==> config.mk <==
export PLATFORM = ihp-sg13g2
export DESIGN_NAME = tick_timer_bank_flat
export DESIGN_NICKNAME = d
export VERILOG_FILES = /design/src/rtl/tick_timer_bank_if.sv /design/src/rtl/tick_timer_bank.sv /design/src/flat_wrapper.sv
export SDC_FILE = /design/constraint.sdc
export NUM_CORES = 1
export LEC_CHECK = 0
export ABC_AREA = 1
export BUFFER_PORTS_ARGS = -buffer_cell sg13g2_buf_2
export CORE_MARGIN = 20
export CORE_UTILIZATION = 43
export DETAILED_ROUTE_END_ITERATION = 10
export GPL_ROUTABILITY_DRIVEN = 0
export SETUP_SLACK_MARGIN = 0.3
export SYNTH_ARGS = -nofsm -noshare
export SYNTH_HDL_FRONTEND = slang
export SYNTH_SLANG_ARGS = --single-unit
==> constraint.sdc <==
create_clock -name clk -period 3.7 [get_ports clk]
set_input_delay 1.11 -clock clk [delete_from_list [all_inputs] [get_ports clk]]
set_output_delay 1.11 -clock clk [all_outputs]
set_load 0.01 [all_outputs]
==> src/rtl/tick_timer_bank_if.sv <==
// Control/status bundle for tick_timer_bank: per-channel strobes, periods and status.
interface tick_timer_bank_if #(
  parameter int unsigned NUM_CH = 4,
  parameter int unsigned CNT_W  = 8
);
  logic                      en;
  logic [NUM_CH-1:0]         load;
  logic [NUM_CH-1:0]         mode;
  logic [NUM_CH*CNT_W-1:0]   period_in;
  logic [NUM_CH-1:0]         stop;
  logic                      tick;
  logic [NUM_CH-1:0]         busy;
  logic [NUM_CH-1:0]         expire;
  logic [NUM_CH*CNT_W-1:0]   remain;

  modport master (
    output en, load, mode, period_in, stop,
    input  tick, busy, expire, remain
  );

  modport slave (
    input  en, load, mode, period_in, stop,
    output tick, busy, expire, remain
  );
endinterface

==> src/rtl/tick_timer_bank.sv <==
// Shared free-running prescaler producing a base tick, feeding NUM_CH independent
// one-shot/periodic down-counting channels with registered expiry pulses.
module tick_timer_bank #(
  parameter int unsigned CLK_PER_TICK = 10,
  parameter int unsigned NUM_CH       = 4,
  parameter int unsigned CNT_W        = 8
) (
  input  logic              clk,
  input  logic              rst,
  tick_timer_bank_if.slave  bus
);

  localparam int unsigned PRE_W = (CLK_PER_TICK > 1) ? $clog2(CLK_PER_TICK) : 1;
  localparam logic [PRE_W-1:0] PRE_MAX = PRE_W'(CLK_PER_TICK - 1);

  typedef enum logic {
    IDLE = 1'b0,
    RUN  = 1'b1
  } ch_state_e;

  logic [PRE_W-1:0] pre_q, pre_d;
  logic             tick_q, tick_d;
  logic             wrap;

  ch_state_e        state_q  [NUM_CH];
  ch_state_e        state_d  [NUM_CH];
  logic [CNT_W-1:0] remain_q [NUM_CH];
  logic [CNT_W-1:0] remain_d [NUM_CH];
  logic [CNT_W-1:0] period_q [NUM_CH];
  logic [CNT_W-1:0] period_d [NUM_CH];
  logic [CNT_W-1:0] pin      [NUM_CH];
  logic [NUM_CH-1:0] mode_q, mode_d;
  logic [NUM_CH-1:0] expire_q, expire_d;

  // State register
  always_ff @(posedge clk or posedge rst) begin
    if (rst) begin
      pre_q    <= '0;
      tick_q   <= 1'b0;
      mode_q   <= '0;
      expire_q <= '0;
      for (int unsigned i = 0; i < NUM_CH; i++) begin
        state_q[i]  <= IDLE;
        remain_q[i] <= '0;
        period_q[i] <= '0;
      end
    end else begin
      pre_q    <= pre_d;
      tick_q   <= tick_d;
      mode_q   <= mode_d;
      expire_q <= expire_d;
      for (int unsigned i = 0; i < NUM_CH; i++) begin
        state_q[i]  <= state_d[i];
        remain_q[i] <= remain_d[i];
        period_q[i] <= period_d[i];
      end
    end
  end

  // Prescaler next state
  always_comb begin
    wrap   = bus.en && (pre_q == PRE_MAX);
    pre_d  = pre_q;
    tick_d = 1'b0;
    if (wrap) begin
      pre_d  = '0;
      tick_d = 1'b1;
    end else if (bus.en) begin
      pre_d = pre_q + PRE_W'(1);
    end
  end

  // Channel next state; priority stop > load > wrap
  always_comb begin
    mode_d   = mode_q;
    expire_d = '0;
    for (int unsigned i = 0; i < NUM_CH; i++) begin
      pin[i]      = bus.period_in[i*CNT_W +: CNT_W];
      state_d[i]  = state_q[i];
      remain_d[i] = remain_q[i];
      period_d[i] = period_q[i];
      if (bus.stop[i]) begin
        state_d[i]  = IDLE;
        remain_d[i] = '0;
      end else if (bus.load[i] && (pin[i] != '0)) begin
        state_d[i]  = RUN;
        remain_d[i] = pin[i];
        period_d[i] = pin[i];
        mode_d[i]   = bus.mode[i];
      end else if ((state_q[i] == RUN) && wrap) begin
        if (remain_q[i] == CNT_W'(1)) begin
          expire_d[i] = 1'b1;
          if (mode_q[i]) begin
            remain_d[i] = period_q[i];
          end else begin
            remain_d[i] = '0;
            state_d[i]  = IDLE;
          end
        end else begin
          remain_d[i] = remain_q[i] - CNT_W'(1);
        end
      end
    end
  end

  // Outputs straight from registers
  always_comb begin
    bus.tick   = tick_q;
    bus.expire = expire_q;
    bus.busy   = '0;
    bus.remain = '0;
    for (int unsigned i = 0; i < NUM_CH; i++) begin
      bus.busy[i]                    = (state_q[i] == RUN);
      bus.remain[i*CNT_W +: CNT_W]   = remain_q[i];
    end
  end

endmodule

==> src/flat_wrapper.sv <==
// flat-port wrapper written by rule: the top's interface ports become plain ports
module tick_timer_bank_flat 
#(
  parameter int unsigned CLK_PER_TICK = 10,
  parameter int unsigned NUM_CH       = 4,
  parameter int unsigned CNT_W        = 8
)
  (clk, rst, bus_en, bus_load, bus_mode, bus_period_in, bus_stop, bus_tick, bus_busy, bus_expire, bus_remain);
  tick_timer_bank_if #(.NUM_CH(NUM_CH), .CNT_W(CNT_W)) bus_i ();
  input  logic clk;
  input  logic rst;
  input wire logic [$bits(bus_i.en)-1:0] bus_en;
  input wire logic [$bits(bus_i.load)-1:0] bus_load;
  input wire logic [$bits(bus_i.mode)-1:0] bus_mode;
  input wire logic [$bits(bus_i.period_in)-1:0] bus_period_in;
  input wire logic [$bits(bus_i.stop)-1:0] bus_stop;
  output wire logic [$bits(bus_i.tick)-1:0] bus_tick;
  output wire logic [$bits(bus_i.busy)-1:0] bus_busy;
  output wire logic [$bits(bus_i.expire)-1:0] bus_expire;
  output wire logic [$bits(bus_i.remain)-1:0] bus_remain;
  assign bus_i.en = bus_en;
  assign bus_i.load = bus_load;
  assign bus_i.mode = bus_mode;
  assign bus_i.period_in = bus_period_in;
  assign bus_i.stop = bus_stop;
  assign bus_tick = bus_i.tick;
  assign bus_busy = bus_i.busy;
  assign bus_expire = bus_i.expire;
  assign bus_remain = bus_i.remain;
  tick_timer_bank #(.CLK_PER_TICK(CLK_PER_TICK), .NUM_CH(NUM_CH), .CNT_W(CNT_W)) u_core (.clk(clk), .rst(rst), .bus(bus_i));
endmodule
# Yosys cells after proc, flatten, opt, wreduce, memory -nomap -nowiden

Index checks and enable logic that the tools add are counted.

Register bits: 81
Input port bits: 47
Output and inout bits: 41
Word-level logic and storage cells: 126

Add/sub/neg operators: 5
Eq/ne operators: 9
Multiplexer cells: 59
Bitwise logic cells: 4
Reductions and logical operators: 30

Operator list:

| cell                                                | number |
|---|---|
| two-way mux 8 bit                                   | 20 |
| two-way mux 1 bit                                   | 37 |
| equality test 8 x 1 -> 1 bit, second input constant | 4 |
| nonzero test 8 bit                                  | 4 |
| subtractor 8 x 1 -> 8 bit, second input constant    | 4 |
| nonzero test 3 bit                                  | 8 |
| inequality test 3 bit, second input constant        | 4 |
| AND reduction 3 bit                                 | 4 |
| logical AND 1 bit                                   | 9 |
| two-way mux 4 bit                                   | 2 |
| AND reduction 2 bit                                 | 4 |
| adder 4 x 1 -> 4 bit, second input constant         | 1 |
| equality test 4 bit, second input constant          | 1 |
| inverter 1 bit                                      | 4 |
| nonzero test 2 bit                                  | 1 |

# Longest topological paths before layout

Gate-level depths: netlist (run 1).

Word-level depth: 6
Mapped depth: 11
Gate-level depth less buffers: 10

# Least setup slack after synthesis (run 1)

Ideal clock, no wire load.

Path type: input-to-reg
From: input bus_period_in[12]
To: register u_core.mode_q[1]
Setup time: 0.122 ns
Arrival time: 1.745 ns
Data required time: 3.578 ns
Path slack: 1.833 ns
Cell stages on the path: 7
Buffers on the path: 1
Cell sequence: nor2_1 > nand2_1 > nor2_1 > nor2b_2 > nand2_1 > buf_2 > mux2_1

Cells in the longest elaborated chain, start to end: 3

Ends and longest elaborated chain:

| element                       | RTL line              | RTL |
|---|---|---|
| start: declaration            | flat_wrapper.sv:15    | `input wire logic [$bits(bus_i.period_in)-1:0] bus_period_in;` |
| nonzero test 8 bit            | tick_timer_bank.sv:85 | `end else if (bus.load[i] && (pin[i] != '0)) begin` |
| logical AND 1 bit             | tick_timer_bank.sv:85 |  |
| AND reduction 2 bit (no line) | n/a                   |  |
| end signal: assignment        | tick_timer_bank.sv:50 | `mode_q <= mode_d;` |
| end: declaration              | tick_timer_bank.sv:32 | `logic [NUM_CH-1:0] mode_q, mode_d;` |

Every way passes these cells.
A chain may end at the register's enable or synchronous reset.

# Final worst setup path (run 1)

From: input bus_period_in[1]
To: register u_core.remain_q, in the netlist u_core.bus.remain[1]

Cells in the longest elaborated chain, start to end: 4

Ends and longest elaborated chain:

| element                        | RTL line              | RTL |
|---|---|---|
| nonzero test 8 bit             | tick_timer_bank.sv:85 |  |
| logical AND 1 bit              | tick_timer_bank.sv:85 |  |
| two-way mux 8 bit              | tick_timer_bank.sv:85 |  |
| two-way mux 8 bit              | tick_timer_bank.sv:82 | `if (bus.stop[i]) begin` |
| end signal: indexed assignment | tick_timer_bank.sv:54 | `remain_q[i] <= remain_d[i];` |
| end: declaration               | tick_timer_bank.sv:27 | `logic [CNT_W-1:0] remain_q [NUM_CH];` |

Parallel ways exist; a longest one is shown, timed or not.

==> metrics, run 1 <==
status=complete, but fails checks; violated checks=fanout limit; P&R area growth vs syn=15.93%; worst clock skew=7.460 ps; hpwl dp=12970 microns; leakage=582.6 nW; All-Layer GR Usage=7.165%; Max-slew headroom=88.61%; commonest non-fill, non-tap cells in the layout=nor2_1 (117), nand2_1 (115), buf_2 (87), dfrbpq_1 (81), inv_1 (71); dpl cells=696; DR iter-0 viols=146; final wirelength=16310 microns; Setup crit end kind=flip-flop; vias in the first global route=4327; fin nets=762; initial antenna violation count=0; Metal3 WL=7341 microns; layout cell share with drive strength beyond 1=18.27%; WL Metal2=8713 microns; Data required, critical path=3910 ps; global-route wire length before repair=26390 microns; DIE AREA=0.03195 sq mm; postcts setup bufs=0; f_max=509.1 MHz; fin crit share=53.09%; H-tree Lvls=4; drt via density=5.615; count of cell types in the netlist=25; PD cells=242.7 mW/mm^2; PortBufs=87; Ys Warns=1; Worst VDD drop=0.003754 V; DR DRC count=0; sequential-to-total area share from yosys stat=47.93%; Starting Density=45.27%; final setup violation count=0; clock latency on the worst-skew pair=340 ps; TAP cells=0; core area=0.01829 sq mm; FP Rows=35; top_reg_cell synth=dfrbpq_1; RSZ-0062 raised after global routing=no; via count=4088; Root Buffer=buf_4; antenna diode count=0; DRT Pass-1 Iters=4; Mapped Area=0.008279 sq mm; Startpoint Class=input port; chip height=178.8 microns; crit-path most repeated cell=nor2_1; Crit Path Class=input port to flip-flop; syn nets=637; TritonCTS clock tree=done; commonest non-fill, non-tap cell in the layout=nor2_1; syn avg cell area=14.03 sq um; min-delay worst type=flip-flop to flip-flop; Critical Path AT=2170 ps; final std cells w/o fill=728; die width=178.8 microns; Reg clk slew, reported paths=40 ps; cells along the critical path=buf_2 -> nor2_1 -> nand2_1 -> nor2_1 -> nor2_1 -> nand2_1 -> inv_2 -> buf_1 -> buf_1 -> nand2_1 -> nand2_2 -> nor2_2 -> nor2_1; number of hold violations in the final report=0; crit-path max cell delay=190 ps; clock sinks=81; clock period minus final worst setup slack=1964 ps; Post-CTS Hold Buffers=0; overall power=0.002329 W; synthesized instance count=590; register bit total from synthesis=81; Antenna Nets Post-Route=0; Metal4 wire length=249 microns; final slew viol count=0; Fin Setup TNS=0 ps; Fillers=1100; crit path max fanout=8; GRT Residual Overflow=0; worst-margin pin slew=285.5 ps; max-fanout violation count=1; Avg WL per Cell=22.40 microns; Clock Path Buffers=2; Max Cap Viol=0; Crit-path slowest cell=buf_1; CTS resizes=0; pin count of the biggest net entering global routing=17; Num CTS Buffers=17; IO Pins=88
-- synthesized netlist by cell type, types with 5 or more instances --
cell	number	share of area [%]
nor3_1	6	0.66
nor2_1	117	10
buf_2	5	0.55
nand2_2	7	0.92
nor2b_1	21	2.3
xor2_1	6	1.1
o21ai_1	32	3.5
buf_1	6	0.53
nand3_1	46	5.0
a21o_1	13	2.0
nor2_2	12	1.6
xnor2_1	15	2.6
nand2_1	115	10
a21oi_1	32	3.5
dfrbpq_1	81	48
inv_1	56	3.7
-- power by group --
part	internal (W)	switching, W	total (W)
logic	0.000149	0.000195	0.000344
registers	0.00133	0.0000664	0.00140
clock network	0.000338	0.000248	0.000587
total	0.00182	0.000510	0.00233
-- logic make-up after synthesis --
| family | count (synthesis) | share of synthesized area [%] |
|---|---|---|
| AOI/OAI and AO/OA | 77 | 9.007 |
| DFF | 81 | 47.93 |
| muxes | 3 | 0.6575 |
| xor gates and xnor gates | 21 | 3.682 |
| buffers and inverters | 76 | 6.553 |
| and+or+nand+nor | 332 | 32.17 |
-- sequential cells by signal, summed over array words and instances (netlist names) --
register	cells
u_core.bus.tick	1
u_core.bus.expire	4
u_core.mode_q	4
u_core.bus.remain	32
u_core.period_q	32
u_core.pre_q	4
u_core.bus.busy	4
-- final timing paths --
check                                  from                    to  slack [ps]  cells past startpoint
setup / recovery           bus_period_in[1]  u_core.bus.remain[1]        1740                     13
hold / removal              u_core.pre_q[0]       u_core.pre_q[0]         280                      1
hold reg to reg             u_core.pre_q[0]       u_core.pre_q[0]         280                      1
min in group asynchronous               rst       u_core.pre_q[3]        1050                      2
setup reg to reg            u_core.pre_q[1]  u_core.bus.remain[3]        2340                      9
max in group asynchronous               rst   u_core.period_q[20]        1870                      5
-- cell type report --
type / count / area (sq um) / area share [%]
clock inverter: 15 / 81.65 / 0.8507
inverter: 60 / 344.7 / 3.592
sequential: 81 / 3968 / 41.34
multi-input combinational: 433 / 3769 / 39.26
clock buffer: 17 / 391.9 / 4.083
timing repair buffer: 122 / 1043 / 10.87
-- stage by stage --
step                util, %  setup slack (ps)  cell area, sq um  hold WS [ps]
finish                52.48              1736              9598         275.5
global route          52.48              1587              9598         296.9
CTS                   52.48              1753              9598         278.8
detailed placement    49.89              1403              9125         272.3
global placement      49.89              1417              9125         269.7
floorplan                 -             977.5              8279         255.7
-- critical path, delay by kind of cell --
kind / cells / cell delay, ps
simple gates: 9 / 600
buf+inv: 4 / 460
-- metal layers --
layer   share of wire [%]  vias to the layer above  track usage (%)
Metal1                  -                     2202                -
Metal2                 53                     1836            17.52
Metal3                 45                       50            11.76
Metal4                1.5                        0                0
Metal5                  0                        -                0
(Power assumes the default switching activity.)
==> run 2, diff against run 1 <==
==> constraint.sdc (replaced) <==
create_clock -name clk -period 2.05 [get_ports clk]
set_input_delay 0.615 -clock clk [delete_from_list [all_inputs] [get_ports clk]]
set_output_delay 0.615 -clock clk [all_outputs]
set_load 0.01 [all_outputs]
==> metrics, run 2 (synthesis results as in run 1) <==
leakage=582.8 nW (about the same); crit-path max cell delay=190 ps (about the same); Reg-to-Reg End=u_core.bus.remain[0]; Critical Path AT=1610 ps (-560 ps); vias in the first global route=4248 (-1.8%); WP depth=9 (-4); Metal3 WL=7049 microns (-4.0%); Data required, critical path=2260 ps (-1650 ps); commonest non-fill, non-tap cell in the layout=nor2_1; Setup crit end kind=flip-flop; DIE AREA=0.03195 sq mm (unchanged); min-delay worst type=flip-flop to flip-flop; layout cell share with drive strength beyond 1=18.34% (+0.073 points); crit path to=u_core.bus.remain[0]; fin crit share=68.11%; worst-margin pin slew=275.7 ps (-9.874 ps); final wirelength=16240 microns (-0.40%); PD cells=434.1 mW/mm^2 (+79%); Worst Slack Setup Final=653.8 ps (-1082 ps); max-fanout violation count=1 (unchanged); Startpoint Class=input port; PortBufs=87 (unchanged); number of hold violations in the final report=0 (unchanged); worst clock skew=3.745 ps (-3.715 ps); DR DRC count=0 (unchanged); TAP cells=0 (unchanged); drt via density=5.545 (-1.3%); cells along the critical path=buf_2 -> nand2_1 -> nor2_2 -> nand2_2 -> nand2_2 -> buf_1 -> inv_1 -> nand2_1 -> nand2_1; Crit-path slowest cell=nand2_1; violated checks=fanout limit; reg2reg path depth=9 (unchanged); antenna diode count=0 (unchanged); Post-CTS Hold Buffers=0 (unchanged); WL Metal2=8839 microns (+1.4%); Num CTS Buffers=17 (unchanged); GRT Residual Overflow=0 (unchanged); crit path max fanout=8 (unchanged); crit-path most repeated cell=nand2_1; pin count of the biggest net entering global routing=17 (unchanged); final setup violation count=0 (unchanged); status=complete, but fails checks; Fin Setup TNS=0 ps (unchanged); final slew viol count=0 (unchanged); RSZ-0062 raised after global routing=no; commonest non-fill, non-tap cells in the layout=nor2_1 (117), nand2_1 (115), buf_2 (88), dfrbpq_1 (81), inv_1 (70); die width=178.8 microns (unchanged); postcts setup bufs=0 (unchanged); launch point of the critical path=bus_en; Avg WL per Cell=22.06 microns (-1.5%); Worst VDD drop=0.007992 V (+110%); Metal4 wire length=350 microns (+41%); Antenna Nets Post-Route=0 (unchanged); TritonCTS clock tree=done; DR iter-0 viols=177 (+21%); initial antenna violation count=0 (unchanged); Max-slew headroom=89.01% (+0.39 points); CP Buf/Inv Count=3 (-1); core area=0.01829 sq mm (unchanged); Crit Path Class=input port to flip-flop; via count=4081 (-0.17%); Starting Density=45.27% (unchanged); hpwl dp=13130 microns (+1.2%); All-Layer GR Usage=7.212% (+0.047 points); fin nets=770 (+1.0%); P&R area growth vs syn=16.68%; Root Buffer=buf_4; Reg clk slew, reported paths=30 ps (about the same); Max Cap Viol=0 (unchanged); clock latency on the worst-skew pair=330 ps (about the same); Clock Path Buffers=2 (unchanged); R2R Setup Slk=720 ps (-1620 ps); H-tree Lvls=4 (unchanged); DRT Pass-1 Iters=4 (unchanged); clock sinks=81 (unchanged); f_max=716.2 MHz; IO Pins=88 (unchanged); FP Rows=35 (unchanged); CTS resizes=0 (unchanged); clock period minus final worst setup slack=1396 ps; Fillers=1088 (-1.1%); global-route wire length before repair=26580 microns (+0.74%); CP top delay family=simple AND/OR/NAND/NOR gates; chip height=178.8 microns (unchanged); pre-CTS setup slack=293.2 ps (-1110 ps); r2r startpoint=u_core.pre_q[1]
## run 2: cell types whose count changed in the layout (fill, tap and decap cells not counted)
cell,previous run,this run
buf_2,87,88
inv_2,1,2
buf_1,35,42
inv_1,71,70
## run 2: metrics by stage
step / hold slack [ps] / power [W] / instances / area, sq um / utilization, %
6_report: 284.9 / 0.004193 / 736 / 9660 / 52.82
5_1_grt: 293.5 / 0.004392 / 736 / 9660 / 52.82
4_1_cts: 289.7 / 0.004229 / 736 / 9660 / 52.82
3_5_place_dp: 276.5 / 0.003173 / 704 / 9186 / 50.23
3_3_place_gp: 268.9 / 0.003153 / 703 / 9179 / 50.19
2_1_floorplan: 255.7 / 0.002945 / 590 / 8281 / -
## run 2: area by class of cell
class,count,area [sq um],share of cell area [%]
flip-flops and latches,81,3968,41.08
multi-input cells,433,3769,39.01
repair buffers,130,1103,11.42
clock buffers,17,391.9,4.057
inverters,60,346.6,3.588
clock inverters,15,81.65,0.8452
## run 2: per-layer routing
layer   share of wire [%]  vias up  track usage [%]
Metal4                2.2        0          0.09989
Metal1                  -     2212                -
Metal3                 43       63            11.26
Metal2                 54     1806            18.29
Metal5                  0        -                0
## run 2: worst reg2reg max path: cells and delay by family (launching register included)
| family | cells | stage delay [ps] |
|---|---|---|
| AND/OR/NAND/NOR | 6 | 700 |
| buffers and inverters | 3 | 320 |
| flip-flops | 1 | 190 |
## run 2: power by group
part	total (W)	internal [W]	switching, W
Sequential	0.00252	0.00240	0.000119
Combinational	0.000626	0.000271	0.000354
Clock	0.00104	0.000610	0.000435
Total	0.00419	0.00328	0.000908
## run 2: how the worst min path moves through the flow
stage	depth (start not counted)	from	endpoint	slack, ps
after global placement	1	u_core.pre_q[0]	u_core.pre_q[0]	270
final	1	u_core.pre_q[0]	u_core.pre_q[0]	280
after floorplan	1	u_core.pre_q[0]	u_core.pre_q[0]	260
after CTS	1	u_core.pre_q[0]	u_core.pre_q[0]	290
after global routing	1	u_core.pre_q[0]	u_core.pre_q[0]	290
after detailed placement	1	u_core.pre_q[0]	u_core.pre_q[0]	280
==> run 3, diff against run 2 <==
--- a/config.mk
+++ b/config.mk
@@ -5,12 +5,13 @@
 export SDC_FILE = /design/constraint.sdc
 export NUM_CORES = 1
 export LEC_CHECK = 0
-export ABC_AREA = 1
+export ABC_AREA = 0
 export BUFFER_PORTS_ARGS = -buffer_cell sg13g2_buf_2
 export CORE_MARGIN = 20
 export CORE_UTILIZATION = 43
 export DETAILED_ROUTE_END_ITERATION = 10
 export GPL_ROUTABILITY_DRIVEN = 0
+export PLACE_DENSITY = 0.67
 export SETUP_SLACK_MARGIN = 0.3
 export SYNTH_ARGS = -nofsm -noshare
 export SYNTH_HDL_FRONTEND = slang
==> constraint.sdc (replaced) <==
create_clock -name clk -period 1.1 [get_ports clk]
set_input_delay 0.33 -clock clk [delete_from_list [all_inputs] [get_ports clk]]
set_output_delay 0.33 -clock clk [all_outputs]
set_load 0.01 [all_outputs]
==> metrics, run 3 <==
crit path max fanout=5 (-3); post-synthesis mux area share=1.556% (+0.90 points); Num CTS Buffers=17 (unchanged); Simple-Gate Fraction of Synth Area=23.21% (-9.0 points); IO Pins=88 (unchanged); Reg clk slew, reported paths=40 ps (about the same); Max Cap Viol=0 (unchanged); fin crit share=104.1%; crit-path most repeated cell=buf_2; leakage=472.9 nW (-19%); crit-path max cell delay=180 ps (about the same); H-tree Lvls=4 (unchanged); antenna diode count=0 (unchanged); cells along the critical path=nand2b_2 -> buf_2 -> nor3_2 -> buf_2 -> nand4_1 -> a221oi_1 -> nor4_1; CP top delay family=simple AND/OR/NAND/NOR gates; syn nets=561 (-12%); Crit-path slowest cell=dfrbpq_1; dominant cell type by area after synthesis=dfrbpq_1; R2R Setup Slk=-50 ps (-770 ps); register bit total from synthesis=81 (unchanged); top_reg_cell synth=dfrbpq_1; fin nets=863 (+12%); share of the synthesized area in the top cell type=48.62% (+0.69 points); final wirelength=20710 microns (+28%); count of cell types in the netlist=35 (+40%); Root Buffer=buf_4; PortBufs=87 (unchanged); clock latency on the worst-skew pair=340 ps (about the same); Starting Density=44.95% (-0.32 points); f_max=873.1 MHz; TAP cells=0 (unchanged); Critical Path AT=1370 ps (-240 ps); status=complete, but fails checks; pin count of the biggest net entering global routing=17 (unchanged); r2r startpoint=u_core.pre_q[2]; syn avg cell area=15.88 sq um (+13%); TritonCTS clock tree=done; hold_ws=181.3 ps (-103.6 ps); dpl cells=737 (+4.7%); via count=5115 (+25%); sequential-to-total area share from yosys stat=48.62% (+0.69 points); core area=0.01816 sq mm (-0.69%); number of hold violations in the final report=0 (unchanged); final slew viol count=0 (unchanged); Clock Path Buffers=2 (unchanged); main combinational cell family by area after synthesis=simple AND/OR/NAND/NOR gates; largest cells by area after synthesis=dfrbpq_1 (49%), a22oi_1 (5.7%), a221oi_1 (5.2%), nand2_1 (4.0%), inv_1 (3.8%); Crit Path Class=flip-flop to flip-flop; Ys Warns=1 (unchanged); P&R area growth vs syn=52.15%; DR iter-0 viols=389 (+120%); Data required, critical path=1320 ps (-940 ps); Reg-to-Reg End=u_core.bus.remain[7]; final setup violation count=9 (+9); clock period minus final worst setup slack=1145 ps; Antenna Nets Post-Route=0 (unchanged); chip height=177.8 microns (-0.55%); fin util=68.38% (+16 points); Setup crit end kind=flip-flop; worst hold start=bus_mode[3]; layout cell share with drive strength beyond 1=34.50% (+16 points); clock sinks=81 (unchanged); Max-slew headroom=90.35% (+1.3 points); hold depth=2 (+1); reg2reg path depth=7 (-2); commonest cells in the netlist=dfrbpq_1 (81), inv_1 (57), nand2_1 (45); die width=177.8 microns (-0.55%); DR DRC count=0 (unchanged); hpwl dp=15140 microns (+15%); GRT Residual Overflow=0 (unchanged); drt via density=6.170 (+11%); DIE AREA=0.03161 sq mm (-1.1%); FP Rows=35 (unchanged); All-Layer GR Usage=8.887% (+1.7 points); commonest non-fill, non-tap cell in the layout=buf_1; worst clock skew=3.829 ps (+0.08394 ps); RSZ-0062 raised after global routing=yes; Startpoint Class=flip-flop; CP Buf/Inv Count=2 (-1); final std cells w/o fill=829 (+13%); violated checks=fanout limit, setup timing; commonest non-fill, non-tap cells in the layout=buf_1 (143), buf_2 (95), buf_8 (84), inv_1 (70), dfrbpq_1 (54); DRT Pass-1 Iters=5 (+1); Worst VDD drop=0.009377 V (+17%); min-delay worst type=input port to flip-flop; compound-cell area share of the yosys netlist=18.63% (+9.6 points); end of the worst hold path=u_core.mode_q[3]; post-synthesis xor/xnor area fraction=0.3557% (-3.3 points); PD cells=686.5 mW/mm^2 (+58%); Post-CTS Hold Buffers=0 (unchanged); synthesized instance count=514 (-13%); overall power=0.008526 W (+100%); worst-margin pin slew=242.0 ps (-33.69 ps); Avg WL per Cell=24.98 microns (+13%); global-route wire length before repair=32250 microns (+21%); count leader, synth=dfrbpq_1; Mapped Area=0.008163 sq mm (-1.4%); initial antenna violation count=0 (unchanged); vias in the first global route=5061 (+19%); max-fanout violation count=1 (unchanged); Worst Slack Setup Final=-45.29 ps (-699.1 ps)
[run 3: cells by family (layout without fill, tap and decap cells)]
kind of cell | after synthesis | after routing
AND/OR/NAND/NOR | 200 | 200
multiplexers | 7 | 7
AO/OA/AOI/OAI | 137 | 137
XOR/XNOR | 2 | 2
buffers and inverters | 87 | 402
flip-flops | 81 | 81
[run 3: worst max path at each step]
stage,start,end,slack [ps],cells past startpoint
after floorplan,bus_en,u_core.bus.busy[0],-40,7
after global placement,bus_en,u_core.bus.remain[21],-180,8
after detailed placement,bus_en,u_core.bus.remain[7],-230,8
after CTS,u_core.pre_q[1],u_core.bus.remain[3],-20,7
after global routing,u_core.pre_q[2],u_core.bus.remain[7],-90,7
final,u_core.pre_q[2],u_core.bus.remain[7],-50,7
[run 3: what timing repair did]
action | 4_1_cts | 5_1_grt
pin swaps | 41 | 32
setup endpoints to repair | 99 | 104
gates resized for setup | 129 | 33
setup buffers | 42 | 18
[run 3: area by class of cell]
class,instances,area (sq um)
flip-flops and latches,81,4017
clock inverters,15,81.65
multi-input cells,346,3876
fillers,856,5743
inverters,57,324.8
repair buffers,313,3729
clock buffers,17,391.9
[run 3: through the flow]
step | TNS, ps | area [sq um] | worst slack, ps
global route | -1214 | 12420 | -89.77
finish | -131.8 | 12420 | -45.29
floorplan | -61.45 | 8520 | -44.00
detailed placement | -8149 | 10270 | -234.0
global placement | -6757 | 10270 | -184.1
CTS | -52.53 | 12050 | -20.63
[run 3: layer usage]
layer / vias to the layer above / global-route usage (%) / routed length [microns]
Metal1: 2543 / - / -
Metal2: 2349 / 23.20 / 10650
Metal3: 218 / 13.20 / 8855
Metal4: 5 / 0.3753 / 1197
Metal5: - / 0 / 9
[run 3: where the power goes]
part           internal, W  switching, W
clock              0.00114      0.000838
combinational      0.00105      0.000878
sequential         0.00445      0.000179
